<file path="config.mk">
export PLATFORM = ihp-sg13g2
export DESIGN_NAME = result_collector
export DESIGN_NICKNAME = d
export VERILOG_FILES = /design/src/rtl/result_pkg.sv /design/src/rtl/sync_fifo.sv /design/src/rtl/result_collector.sv
export SDC_FILE = /design/constraint.sdc
export NUM_CORES = 1
export LEC_CHECK = 0
export BUFFER_PORTS_ARGS = -buffer_cell sg13g2_buf_2
export CORE_MARGIN = 22
export CORE_UTILIZATION = 55
export CTS_BUF_LIST = sg13g2_buf_4 sg13g2_buf_8
export DETAILED_ROUTE_END_ITERATION = 10
export HOLD_SLACK_MARGIN = 0.05
export MAX_ROUTING_LAYER = Metal4
export PLACE_DENSITY = 0.78
export SYNTH_ARGS = -nofsm -noshare
export SYNTH_HDL_FRONTEND = slang
export SYNTH_SLANG_ARGS = --single-unit
</file>
<file path="constraint.sdc">
create_clock -name clk -period 2.6 [get_ports clk]
set_input_delay 0.39 -clock clk [delete_from_list [all_inputs] [get_ports clk]]
set_output_delay 0.39 -clock clk [all_outputs]
set_load 0.005 [all_outputs]
</file>
<file path="src/rtl/result_pkg.sv">
// result_pkg: shared round-state encoding, source IDs and default widths for result_collector.
package result_pkg;

    typedef enum logic [1:0] {IDLE, GOT1, GOT2, COMPLETE} round_state_t;

    localparam logic SRC_1 = 1'b0;
    localparam logic SRC_2 = 1'b1;

    localparam int DATA_W_DEF = 4;
    localparam int SUM_W_DEF  = 8;

endpackage

</file>
<file path="src/rtl/sync_fifo.sv">
// sync_fifo: show-ahead synchronous FIFO with wrap-bit pointers; push while full is taken only alongside a pop.
module sync_fifo #(
    parameter int W     = 5,
    parameter int DEPTH = 4
) (
    input  logic         clk,
    input  logic         rst,
    input  logic         push,
    input  logic [W-1:0] push_data,
    input  logic         pop,
    output logic [W-1:0] pop_data,
    output logic         full,
    output logic         empty
);

    localparam int AW = $clog2(DEPTH);

    logic [W-1:0] mem [DEPTH];
    logic [AW:0]  wp, rp;
    logic         do_push, do_pop;

    assign empty    = wp == rp;
    assign full     = (wp[AW] != rp[AW]) && (wp[AW-1:0] == rp[AW-1:0]);
    assign do_pop   = pop && !empty;
    assign do_push  = push && (!full || do_pop);
    assign pop_data = mem[rp[AW-1:0]];

    // storage is cleared too so the head reads zero straight out of reset
    always_ff @(posedge clk or posedge rst) begin
        if (rst) begin
            wp <= '0;
            rp <= '0;
            for (int i = 0; i < DEPTH; i++) mem[i] <= '0;
        end else begin
            if (do_push) begin
                mem[wp[AW-1:0]] <= push_data;
                wp <= wp + (AW+1)'(1);
            end
            if (do_pop) rp <= rp + (AW+1)'(1);
        end
    end

endmodule

</file>
<file path="src/rtl/result_collector.sv">
// result_collector: captures two slave result streams into holding registers, merges them round-robin
// into a tagged FIFO, and tracks per-round pair sums with a wrapping running total.
module result_collector
    import result_pkg::*;
#(
    parameter int DATA_W = DATA_W_DEF,
    parameter int DEPTH  = 4,
    parameter int SUM_W  = SUM_W_DEF
) (
    input  logic              clk,
    input  logic              rst,
    input  logic              done_1,
    input  logic [DATA_W-1:0] slave_out_1,
    input  logic              done_2,
    input  logic [DATA_W-1:0] slave_out_2,
    output logic              out_valid,
    input  logic              out_ready,
    output logic [DATA_W-1:0] out_data,
    output logic              out_src,
    output logic              round_done,
    output logic [DATA_W:0]   round_sum,
    output logic [SUM_W-1:0]  total_sum,
    output logic              overflow
);

    logic              h1_full, h2_full;
    logic [DATA_W-1:0] h1_data, h2_data;
    logic              rr;
    logic              cap1, cap2, grant1, grant2, push, pop, fifo_full, fifo_empty;
    logic [DATA_W:0]   push_data, head;

    round_state_t      state, state_n;
    logic [DATA_W-1:0] v1, v2, v1_n, v2_n;
    logic [DATA_W:0]   sum_n;

    assign cap1      = done_1 && !h1_full;
    assign cap2      = done_2 && !h2_full;
    assign pop       = out_valid && out_ready;
    assign grant1    = h1_full && (!h2_full || rr == SRC_1);
    assign grant2    = h2_full && !grant1;
    assign push      = (grant1 || grant2) && (!fifo_full || pop);
    assign push_data = grant1 ? {SRC_1, h1_data} : {SRC_2, h2_data};

    sync_fifo #(.W(DATA_W + 1), .DEPTH(DEPTH)) u_fifo (
        .clk       (clk),
        .rst       (rst),
        .push      (push),
        .push_data (push_data),
        .pop       (pop),
        .pop_data  (head),
        .full      (fifo_full),
        .empty     (fifo_empty)
    );

    assign out_valid = !fifo_empty;
    assign out_data  = head[DATA_W-1:0];
    assign out_src   = head[DATA_W];

    // a holding register is only refilled once its flag has dropped, so a strobe in the push cycle is lost
    always_ff @(posedge clk or posedge rst) begin
        if (rst) begin
            h1_full  <= 1'b0;
            h2_full  <= 1'b0;
            h1_data  <= '0;
            h2_data  <= '0;
            rr       <= SRC_1;
            overflow <= 1'b0;
        end else begin
            if (cap1) begin
                h1_full <= 1'b1;
                h1_data <= slave_out_1;
            end else if (push && grant1) h1_full <= 1'b0;
            if (cap2) begin
                h2_full <= 1'b1;
                h2_data <= slave_out_2;
            end else if (push && grant2) h2_full <= 1'b0;
            if (push) rr <= grant1 ? SRC_2 : SRC_1;
            if ((done_1 && h1_full) || (done_2 && h2_full)) overflow <= 1'b1;
        end
    end

    always_comb begin
        state_n = state;
        v1_n    = v1;
        v2_n    = v2;
        if (state == GOT1) begin
            if (cap2) begin
                v2_n    = slave_out_2;
                state_n = COMPLETE;
            end
        end else if (state == GOT2) begin
            if (cap1) begin
                v1_n    = slave_out_1;
                state_n = COMPLETE;
            end
        end else begin
            if (cap1) v1_n = slave_out_1;
            if (cap2) v2_n = slave_out_2;
            state_n = (cap1 && cap2) ? COMPLETE : cap1 ? GOT1 : cap2 ? GOT2 : IDLE;
        end
    end

    assign sum_n = {1'b0, v1_n} + {1'b0, v2_n};

    always_ff @(posedge clk or posedge rst) begin
        if (rst) state <= IDLE;
        else     state <= state_n;
    end

    // sum and total load on entry to COMPLETE so they line up with the round_done pulse
    always_ff @(posedge clk or posedge rst) begin
        if (rst) begin
            v1         <= '0;
            v2         <= '0;
            round_done <= 1'b0;
            round_sum  <= '0;
            total_sum  <= '0;
        end else begin
            v1         <= v1_n;
            v2         <= v2_n;
            round_done <= state_n == COMPLETE;
            if (state_n == COMPLETE) begin
                round_sum <= sum_n;
                total_sum <= total_sum + SUM_W'(sum_n);
            end
        end
    end

endmodule

</file>
==> flow_summary_export.csv, run 1 <==
group,metric,value,unit
cells_and_area,antenna_cells,0,
route,wl_metal4,57,um
sta,drv_fanout,1,
cells_and_area,multi_input_area,2280,um2
synthesis,synth.top_cell.area_share,55.5,%
route,wl_per_cell,25.4,um
setup_path,cp_max_fo,7,
grt,antenna_found_initial,0,
route,wl,8180,um
sta,tns,0,ns
synthesis,synth.yosys.seq_area_share,55.5,%
setup_path,r2r-start,"h2_full",
grt,grt_overflow,0,
sta,timing.final.crit_share,84.7,%
synthesis,synth.area.top_cells,"dfrbpq_1 55%, mux2_1 10%, xnor2_1 5.3%",
synthesis,syn_area,5480,um2
cts,clk_latency,0.33,ns
synthesis,synth_area_leader_cell,"dfrbpq_1",
setup_path,ff2ff_path_depth,11,
setup_path,crit_type,"register to register",
floorplanning,core-area,9770,um2
setup_path,arrival,2.42,ns
synthesis,ys_ff_latch,62,
synthesis,syn_area_per_cell,20.6,um2
min_path,hold_path_depth,2,
grt,grt_start_max_net_pins,17,
outcome,status,"finished, violations left",
synthesis,netlist_instances,266,
sta,period_needed,2.20,ns
cts,clk_pin_slew_worst_paths,0.03,ns
cts,post-cts-setup-buffer-count,0,
sta,hold_viol_final,0,
sta,layout_setup_ws,0.397,ns
setup_path,r2r_end,"total_sum[7]",
cts,cts_tree,"done",
setup_path,crit_start,"h2_full",
cts,cts_htree_levels,4,
cts,cts_root_buf,"buf_4",
floorplanning,fp.dieH,144,um
sta,setup_viol,0,
outcome,failed_checks,"fanout limit",
job,drv_cap,0,
setup_path,worstSetupStartpointType,"register",
cts,postCtsHoldBufs,0,
floorplanning,tap_cells,0,
route,avgViaCountPerCell,6.14,
grt,grt_first_pass_wirelength,13200,um
cells_and_area,fillCellCount,486,
floorplanning,ios,34,
placed_design,port_buffers,33,
route,drc,0,
grt,grtUsageTotal,8.35,%
synthesis,yosysUniqueCellTypes,33,
cells_and_area,syn_to_final_growth,12.7,%
cts,cts_sinks,62,
floorplanning,initial_core_util,56.1,%
cts,cts_buffers,17,
cells_and_area,post-route-util,63.2,%
cells_and_area,drive_above_1_share,19.3,%
sta,worst_pin_slew,0.408,ns
synthesis,yosys_warnings,1,
cells_and_area,register_area,3040,um2
placed_design,gp_congestion,0.590,
floorplanning,die_x,144,um
sta,skew,0.00382,ns
route,wl_metal2,4760,um
placed_design,dp_hpwl,6240,um
route,first_pass_iters,4,
placed_design,pre_cts_slack,0.268,ns
cts,cts_resized,0,
route,ant_nets,0,
route,routed.top_layer,"Metal4",
sta,final_max_slew_viol_count,0,
sta,slew_headroom,83.7,%
synthesis,syn_nets,279,
cells_and_area,final_common_cell,"dfrbpq_1",
cells_and_area,final_nets,335,
setup_path,cp-end-kind,"register",
sta,rsz0062_at_grt,"false",
setup_path,crit_end,"total_sum[7]",
placed_design,dpl_cell_area,5770,um2
floorplanning,fp-row-count,26,
route,vias,1978,
sta,clock.fmax,454,MHz
cells_and_area,final_area,6170,um2
floorplanning,die-area,20700,um2
cts,clockBufferDepth,2,
cells_and_area,layout_common_cells,"62 x dfrbpq_1, 33 x buf_2, 31 x mux2_1",
route,drt_iter0_markers,75,
grt,grt_pass1_vias,2090,
min_path,hp-class,"input port to register",
setup_path,crit_required,2.81,ns
route,route.metal3.wl,3370,um
setup_path,r2r_setup_slack,0.40,ns
==> critical path, stage by stage, from the launching register on <==
cell and delay (ns):
dfrbpq_1 0.23, nand2b_2 0.22, nor2_2 0.15, mux2_2 0.24, xor2_1 0.15, a22oi_1 0.16
a22oi_1 0.15, o21ai_1 0.23, nor3_1 0.10, nor4_2 0.18, nand4_1 0.17, xnor2_1 0.11
==> sequential cells by signal, indices dropped and copies added, names as in the netlist, 3 cells and up <==
register,count
round_sum,5
total_sum,8
h1_data,4
u_fifo.wp,3
v1,4
u_fifo.rp,3
h2_data,4
u_fifo.mem,20
v2,4
==> metrics by stage <==
step	hold slack, ns	instances
global route	0.234	322
global placement	0.277	303
finish	0.261	322
floorplan	0.262	266
CTS	0.248	322
detailed placement	0.281	303
==> cell type report <==
class | count | share of cell area, %
flip-flops and latches | 62 | 49.2
inverters | 10 | 0.882
repair buffers | 47 | 6.49
multi-input cells | 184 | 36.9
clock buffers | 17 | 6.35
clock inverters | 2 | 0.176
==> synthesized netlist by cell type <==
cell,count
buf_1,7
a21oi_1,11
nand4_1,3
inv_1,10
buf_2,1
buf_8,2
a21oi_2,1
or3_1,1
nor2b_1,7
nand2b_2,2
nor2b_2,2
mux2_1,31
nand3_1,7
dfrbpq_1,62
and3_1,1
nor2_2,3
mux2_2,2
xor2_1,7
nand2_2,1
mux4_1,5
a221oi_1,1
nand3b_1,2
xnor2_1,20
nor3_1,4
o21ai_1,17
or2_1,1
a22oi_1,5
and2_1,3
nand2_1,21
a21o_1,3
nor2_1,20
nand2b_1,2
nor4_2,1
==> kinds of logic (layout without fill, tap and decap cells) <==
group / after synthesis / count (layout) / share of synthesized area [%]
and+or+nand+nor: 81 / 81 / 13.1
DFF: 62 / 62 / 55.5
AOI/OAI and AO/OA: 38 / 38 / 6.85
muxes: 38 / 38 / 14.5
xor gates and xnor gates: 27 / 27 / 7.15
buffers and inverters: 20 / 76 / 2.95
==> worst min-delay path by stage <==
stage	start	endpoint
2_1_floorplan	u_fifo.mem[4]	u_fifo.mem[4]
3_3_place_gp	round_sum[1]	round_sum[1]
3_5_place_dp	u_fifo.mem[4]	u_fifo.mem[4]
4_1_cts	slave_out_2[1]	h2_data[1]
5_1_grt	slave_out_2[1]	h2_data[1]
6_report	slave_out_2[1]	h2_data[1]
==> per-layer routing <==
metal / vias to the layer above / track usage [%]
Metal1: 1081 / -
Metal2: 882 / 16.4
Metal3: 15 / 8.59
Metal4: 0 / 0
Metal5: - / -
Power of run 1 is not shown: default switching activity piles up to over one toggle a cycle in this logic, so the estimate is an artifact.
==> run 2, diff against run 1 <==
- clock period: 2.6 -> 2.2 ns (I/O delays scaled with it)
==> flow_summary_export.csv, run 2 (synthesis gave the netlist of run 1 again) <==
group,metric,value,unit
outcome,status,"finished, violations left",
outcome,failed_checks,"fanout limit",
setup_path,cp_top_family,"simple AND/OR/NAND/NOR gates",
sta,final_max_slew_viol_count,0,
cts,postCtsHoldBufs,0,
placed_design,gp_congestion,0.590,
floorplanning,fp.dieH,144,um
cts,cts_root_buf,"buf_4",
sta,rsz0062_at_grt,"false",
sta,slew_headroom,83.5,%
cells_and_area,top_register,"u_fifo.mem",
cts,clk_pin_slew_worst_paths,0.03,ns
setup_path,cp-end-kind,"register",
cells_and_area,syn_to_final_growth,13.9,%
setup_path,cp_max_fo,4,
cts,clockBufferDepth,2,
floorplanning,fp-row-count,26,
cells_and_area,layout_common_cells,"62 x dfrbpq_1, 33 x buf_2, 31 x mux2_1",
route,avgViaCountPerCell,6.02,
job,drv_cap,0,
route,wl,8180,um
sta,worst_pin_slew,0.413,ns
setup_path,cp.buffers_inverters,1,
cts,cts_resized,0,
sta,skew,0.00269,ns
sta,tns,0,ns
grt,grt_overflow,0,
placed_design,port_buffers,33,
sta,period_needed,1.98,ns
floorplanning,ios,34,
cells_and_area,largest_reg_flops,20,
floorplanning,die_x,144,um
cells_and_area,antenna_cells,0,
grt,grt_start_max_net_pins,17,
placed_design,dp_hpwl,6300,um
route,wl_per_cell,24.7,um
grt,grt_first_pass_wirelength,13300,um
route,drc,0,
sta,timing.final.crit_share,89.9,%
sta,hold_viol_final,0,
route,ant_nets,0,
floorplanning,die-area,20700,um2
sta,clock.fmax,505,MHz
cells_and_area,final_nets,344,
min_path,hp-class,"input port to register",
route,first_pass_iters,4,
cells_and_area,fillCellCount,483,
cells_and_area,top_regs,"u_fifo.mem (20), total_sum (8), round_sum (5)",
cts,post-cts-setup-buffer-count,0,
cells_and_area,final_common_cell,"dfrbpq_1",
setup_path,path_common_cell,"nand4_1",
grt,antenna_found_initial,0,
setup_path,crit_slowest_cell,"mux2_2",
setup_path,arrival,2.19,ns
floorplanning,core-area,9770,um2
grt,grtUsageTotal,8.30,%
floorplanning,tap_cells,0,
route,vias,1994,
setup_path,crit_required,2.41,ns
cts,cts_htree_levels,4,
grt,grt_pass1_vias,2163,
setup_path,crit_chain,"nand2b_2 -> nor2_2 -> mux2_2 -> xor2_1 -> a22oi_1 -> nand4_1 -> o21ai_1 -> buf_1 -> a21oi_1 -> nand3b_1 -> nand4_1 -> xnor2_1",
cts,clk_latency,0.33,ns
sta,setup_viol,0,
setup_path,worstSetupStartpointType,"register",
floorplanning,initial_core_util,56.1,%
setup_path,max_stage_delay,0.24,ns
sta,drv_fanout,1,
cts,cts_buffers,17,
cts,cts_sinks,62,
cells_and_area,drive_above_1_share,18.7,%
setup_path,crit_type,"register to register",
cts,cts_tree,"done",
route,drt_iter0_markers,85,
run 2: cell types whose count changed in the layout (fill, tap and decap cells not counted), sizes merged:
| cell | previous run | this run |
|---|---|---|
| buf | 64 | 73 |
run 2: final cells by class:
type / count / area [um2] / area share [%]
Clock inverter: 2 / 10.9 / 0.174
Timing Repair Buffer: 56 / 466 / 7.47
Clock buffer: 17 / 392 / 6.28
Sequential cell: 62 / 3040 / 48.7
Inverter: 10 / 54.4 / 0.872
Multi-Input combinational cell: 184 / 2280 / 36.5
run 2: routing by layer:
layer / share of wire (%) / GRT usage, % / routed length (um) / vias up
Metal5: 0 / - / 0 / -
Metal4: 1.3 / 0.0930 / 106 / 0
Metal3: 41 / 8.75 / 3350 / 19
Metal2: 58 / 15.9 / 4730 / 872
Metal1: - / - / - / 1103
run 2: final timing paths:
check                               startpoint             end  slack (ns)  depth (start not counted)
max in group asynchronous                  rst           v1[1]        1.36                          4
worst min register to register    total_sum[7]    total_sum[7]        0.29                          1
worst min-delay path            slave_out_2[3]      h2_data[3]        0.21                          2
min in group asynchronous                  rst  u_fifo.mem[17]        0.34                          2
worst max-delay path                   h1_full    total_sum[7]        0.22                         12
worst max register to register         h1_full    total_sum[7]        0.22                         12
run 2: stage by stage:
stage	setup slack [ns]	cell area, um2	std cells	utilization (%)	hold slack [ns]
2_1_floorplan	0.247	5480	266	-	0.262
3_3_place_gp	0.172	5840	312	59.8	0.273
3_5_place_dp	0.107	5840	312	59.8	0.278
4_1_cts	0.223	6240	331	63.9	0.199
5_1_grt	0.0544	6240	331	63.9	0.190
6_report	0.221	6240	331	63.9	0.207
Power of run 2 is left out for the same reason.
==> run 3, diff against run 2 <==
- clock period: 2.2 -> 2.3 ns (I/O delays scaled with it)
==> flow_summary_export.csv, run 3 (synthesis gave the netlist of run 1 again) <==
group,metric,value,unit
grt,grt_pass1_vias,2132,
cells_and_area,drive_above_1_share,19.2,%
cells_and_area,post-route-util,63.7,%
cells_and_area,top_register,"u_fifo.mem",
route,wl_per_cell,24.7,um
placed_design,dp_hpwl,6270,um
cts,cts_root_buf,"buf_4",
cells_and_area,largest_reg_flops,20,
cells_and_area,final_common_cell,"dfrbpq_1",
grt,grtUsageTotal,8.21,%
sta,rsz0062_at_grt,"false",
outcome,failed_checks,"fanout limit",
cts,cts_sinks,62,
setup_path,cp_top_family,"compound AO/OA/AOI/OAI gates",
cells_and_area,fillCellCount,464,
cts,cts_htree_levels,4,
route,route.metal3.wl,3350,um
route,avgViaCountPerCell,5.99,
placed_design,placedCellCount,309,
cts,cts_resized,0,
setup_path,arrival,2.22,ns
cts,postCtsHoldBufs,0,
placed_design,port_buffers,33,
sta,skew,0.00156,ns
grt,grt_first_pass_wirelength,13300,um
setup_path,path_common_cell,"a22oi_1",
grt,antenna_found_initial,0,
sta,period_needed,2.01,ns
floorplanning,core-area,9770,um2
cells_and_area,antenna_cells,0,
route,drc,0,
sta,layout_setup_ws,0.290,ns
floorplanning,tap_cells,0,
sta,clock.fmax,498,MHz
setup_path,cp-end-kind,"register",
cts,clk_pin_slew_worst_paths,0.03,ns
route,ant_nets,0,
floorplanning,die-area,20700,um2
outcome,status,"finished, violations left",
route,vias,1966,
cts,cts_buffers,17,
route,wl,8110,um
setup_path,max_stage_delay,0.24,ns
route,wl_metal4,73,um
setup_path,crit_type,"register to register",
setup_path,worstSetupStartpointType,"register",
grt,grt_start_max_net_pins,17,
sta,setup_viol,0,
cells_and_area,final_nets,341,
sta,slew_headroom,82.8,%
setup_path,crit_slowest_cell,"mux2_2",
floorplanning,fp-row-count,26,
route,wl_metal2,4690,um
cts,cts_tree,"done",
route,first_pass_iters,4,
floorplanning,ios,34,
setup_path,crit_chain,"nand2b_2 -> nor2_2 -> mux2_2 -> xor2_1 -> a22oi_1 -> a22oi_1 -> o21ai_1 -> buf_1 -> a21oi_1 -> nand3b_1 -> nand4_1 -> xnor2_1",
cts,post-cts-setup-buffer-count,0,
setup_path,cp.buffers_inverters,1,
setup_path,crit_required,2.51,ns
sta,drv_fanout,1,
placed_design,pre_cts_slack,0.170,ns
floorplanning,die_x,144,um
cells_and_area,fin_cells,328,
min_path,hp-class,"input port to register",
placed_design,gp_congestion,0.589,
job,drv_cap,0,
route,drt_iter0_markers,86,
cells_and_area,layout_common_cells,"62 x dfrbpq_1, 34 x buf_2, 31 x mux2_1",
setup_path,cp_max_fo,7,
floorplanning,initial_core_util,56.1,%
sta,worst_pin_slew,0.430,ns
sta,timing.final.crit_share,87.4,%
cts,clk_latency,0.32,ns
cells_and_area,top_regs,"u_fifo.mem (20), total_sum (8), round_sum (5)",
sta,final_max_slew_viol_count,0,
grt,grt_overflow,0,
cells_and_area,syn_to_final_growth,13.5,%
cts,clockBufferDepth,2,
route,routed.top_layer,"Metal4",
sta,hold_viol_final,0,
floorplanning,fp.dieH,144,um
sta,tns,0,ns
==> run 3: layer usage <==
metal,up-vias,global-route usage [%]
Metal5,-,-
Metal1,1088,-
Metal2,866,15.9
Metal4,0,0
Metal3,12,8.58
==> run 3: stage by stage <==
step                      hold WS, ns  area [um2]
final                           0.225        6220
after global routing            0.195        6220
after CTS                       0.218        6220
after detailed placement        0.282        5820
after global placement          0.273        5820
after floorplan                 0.262        5480
==> run 3: worst paths after layout <==
path                                     start             end  slack, ns  depth (start not counted)
max in group asynchronous                  rst      h1_data[1]       1.35                          5
worst min-delay path            slave_out_1[3]      h1_data[3]       0.22                          2
min in group asynchronous                  rst  u_fifo.mem[18]       0.30                          2
worst max-delay path                   h2_full    total_sum[7]       0.29                         12
worst min register to register    total_sum[7]    total_sum[7]       0.29                          1
worst max register to register         h2_full    total_sum[7]       0.29                         12
==> run 3: worst reg2reg max path: stages, from the launching register on <==
cell and delay, ns:
dfrbpq_1 0.22, nand2b_2 0.16, nor2_2 0.13, mux2_2 0.24, xor2_1 0.15, a22oi_1 0.17
a22oi_1 0.13, o21ai_1 0.14, buf_1 0.13, a21oi_1 0.09, nand3b_1 0.08, nand4_1 0.13
xnor2_1 0.11
==> run 3: cell type report <==
class                      count  area, um2  area share [%]
inverter                      10       54.4           0.875
multi-input combinational    184       2280            36.6
timing repair buffer          53        446            7.18
clock buffer                  17        392            6.30
clock inverter                 2       10.9           0.175
sequential                    62       3040            48.8
Power of run 3 is left out for the same reason.
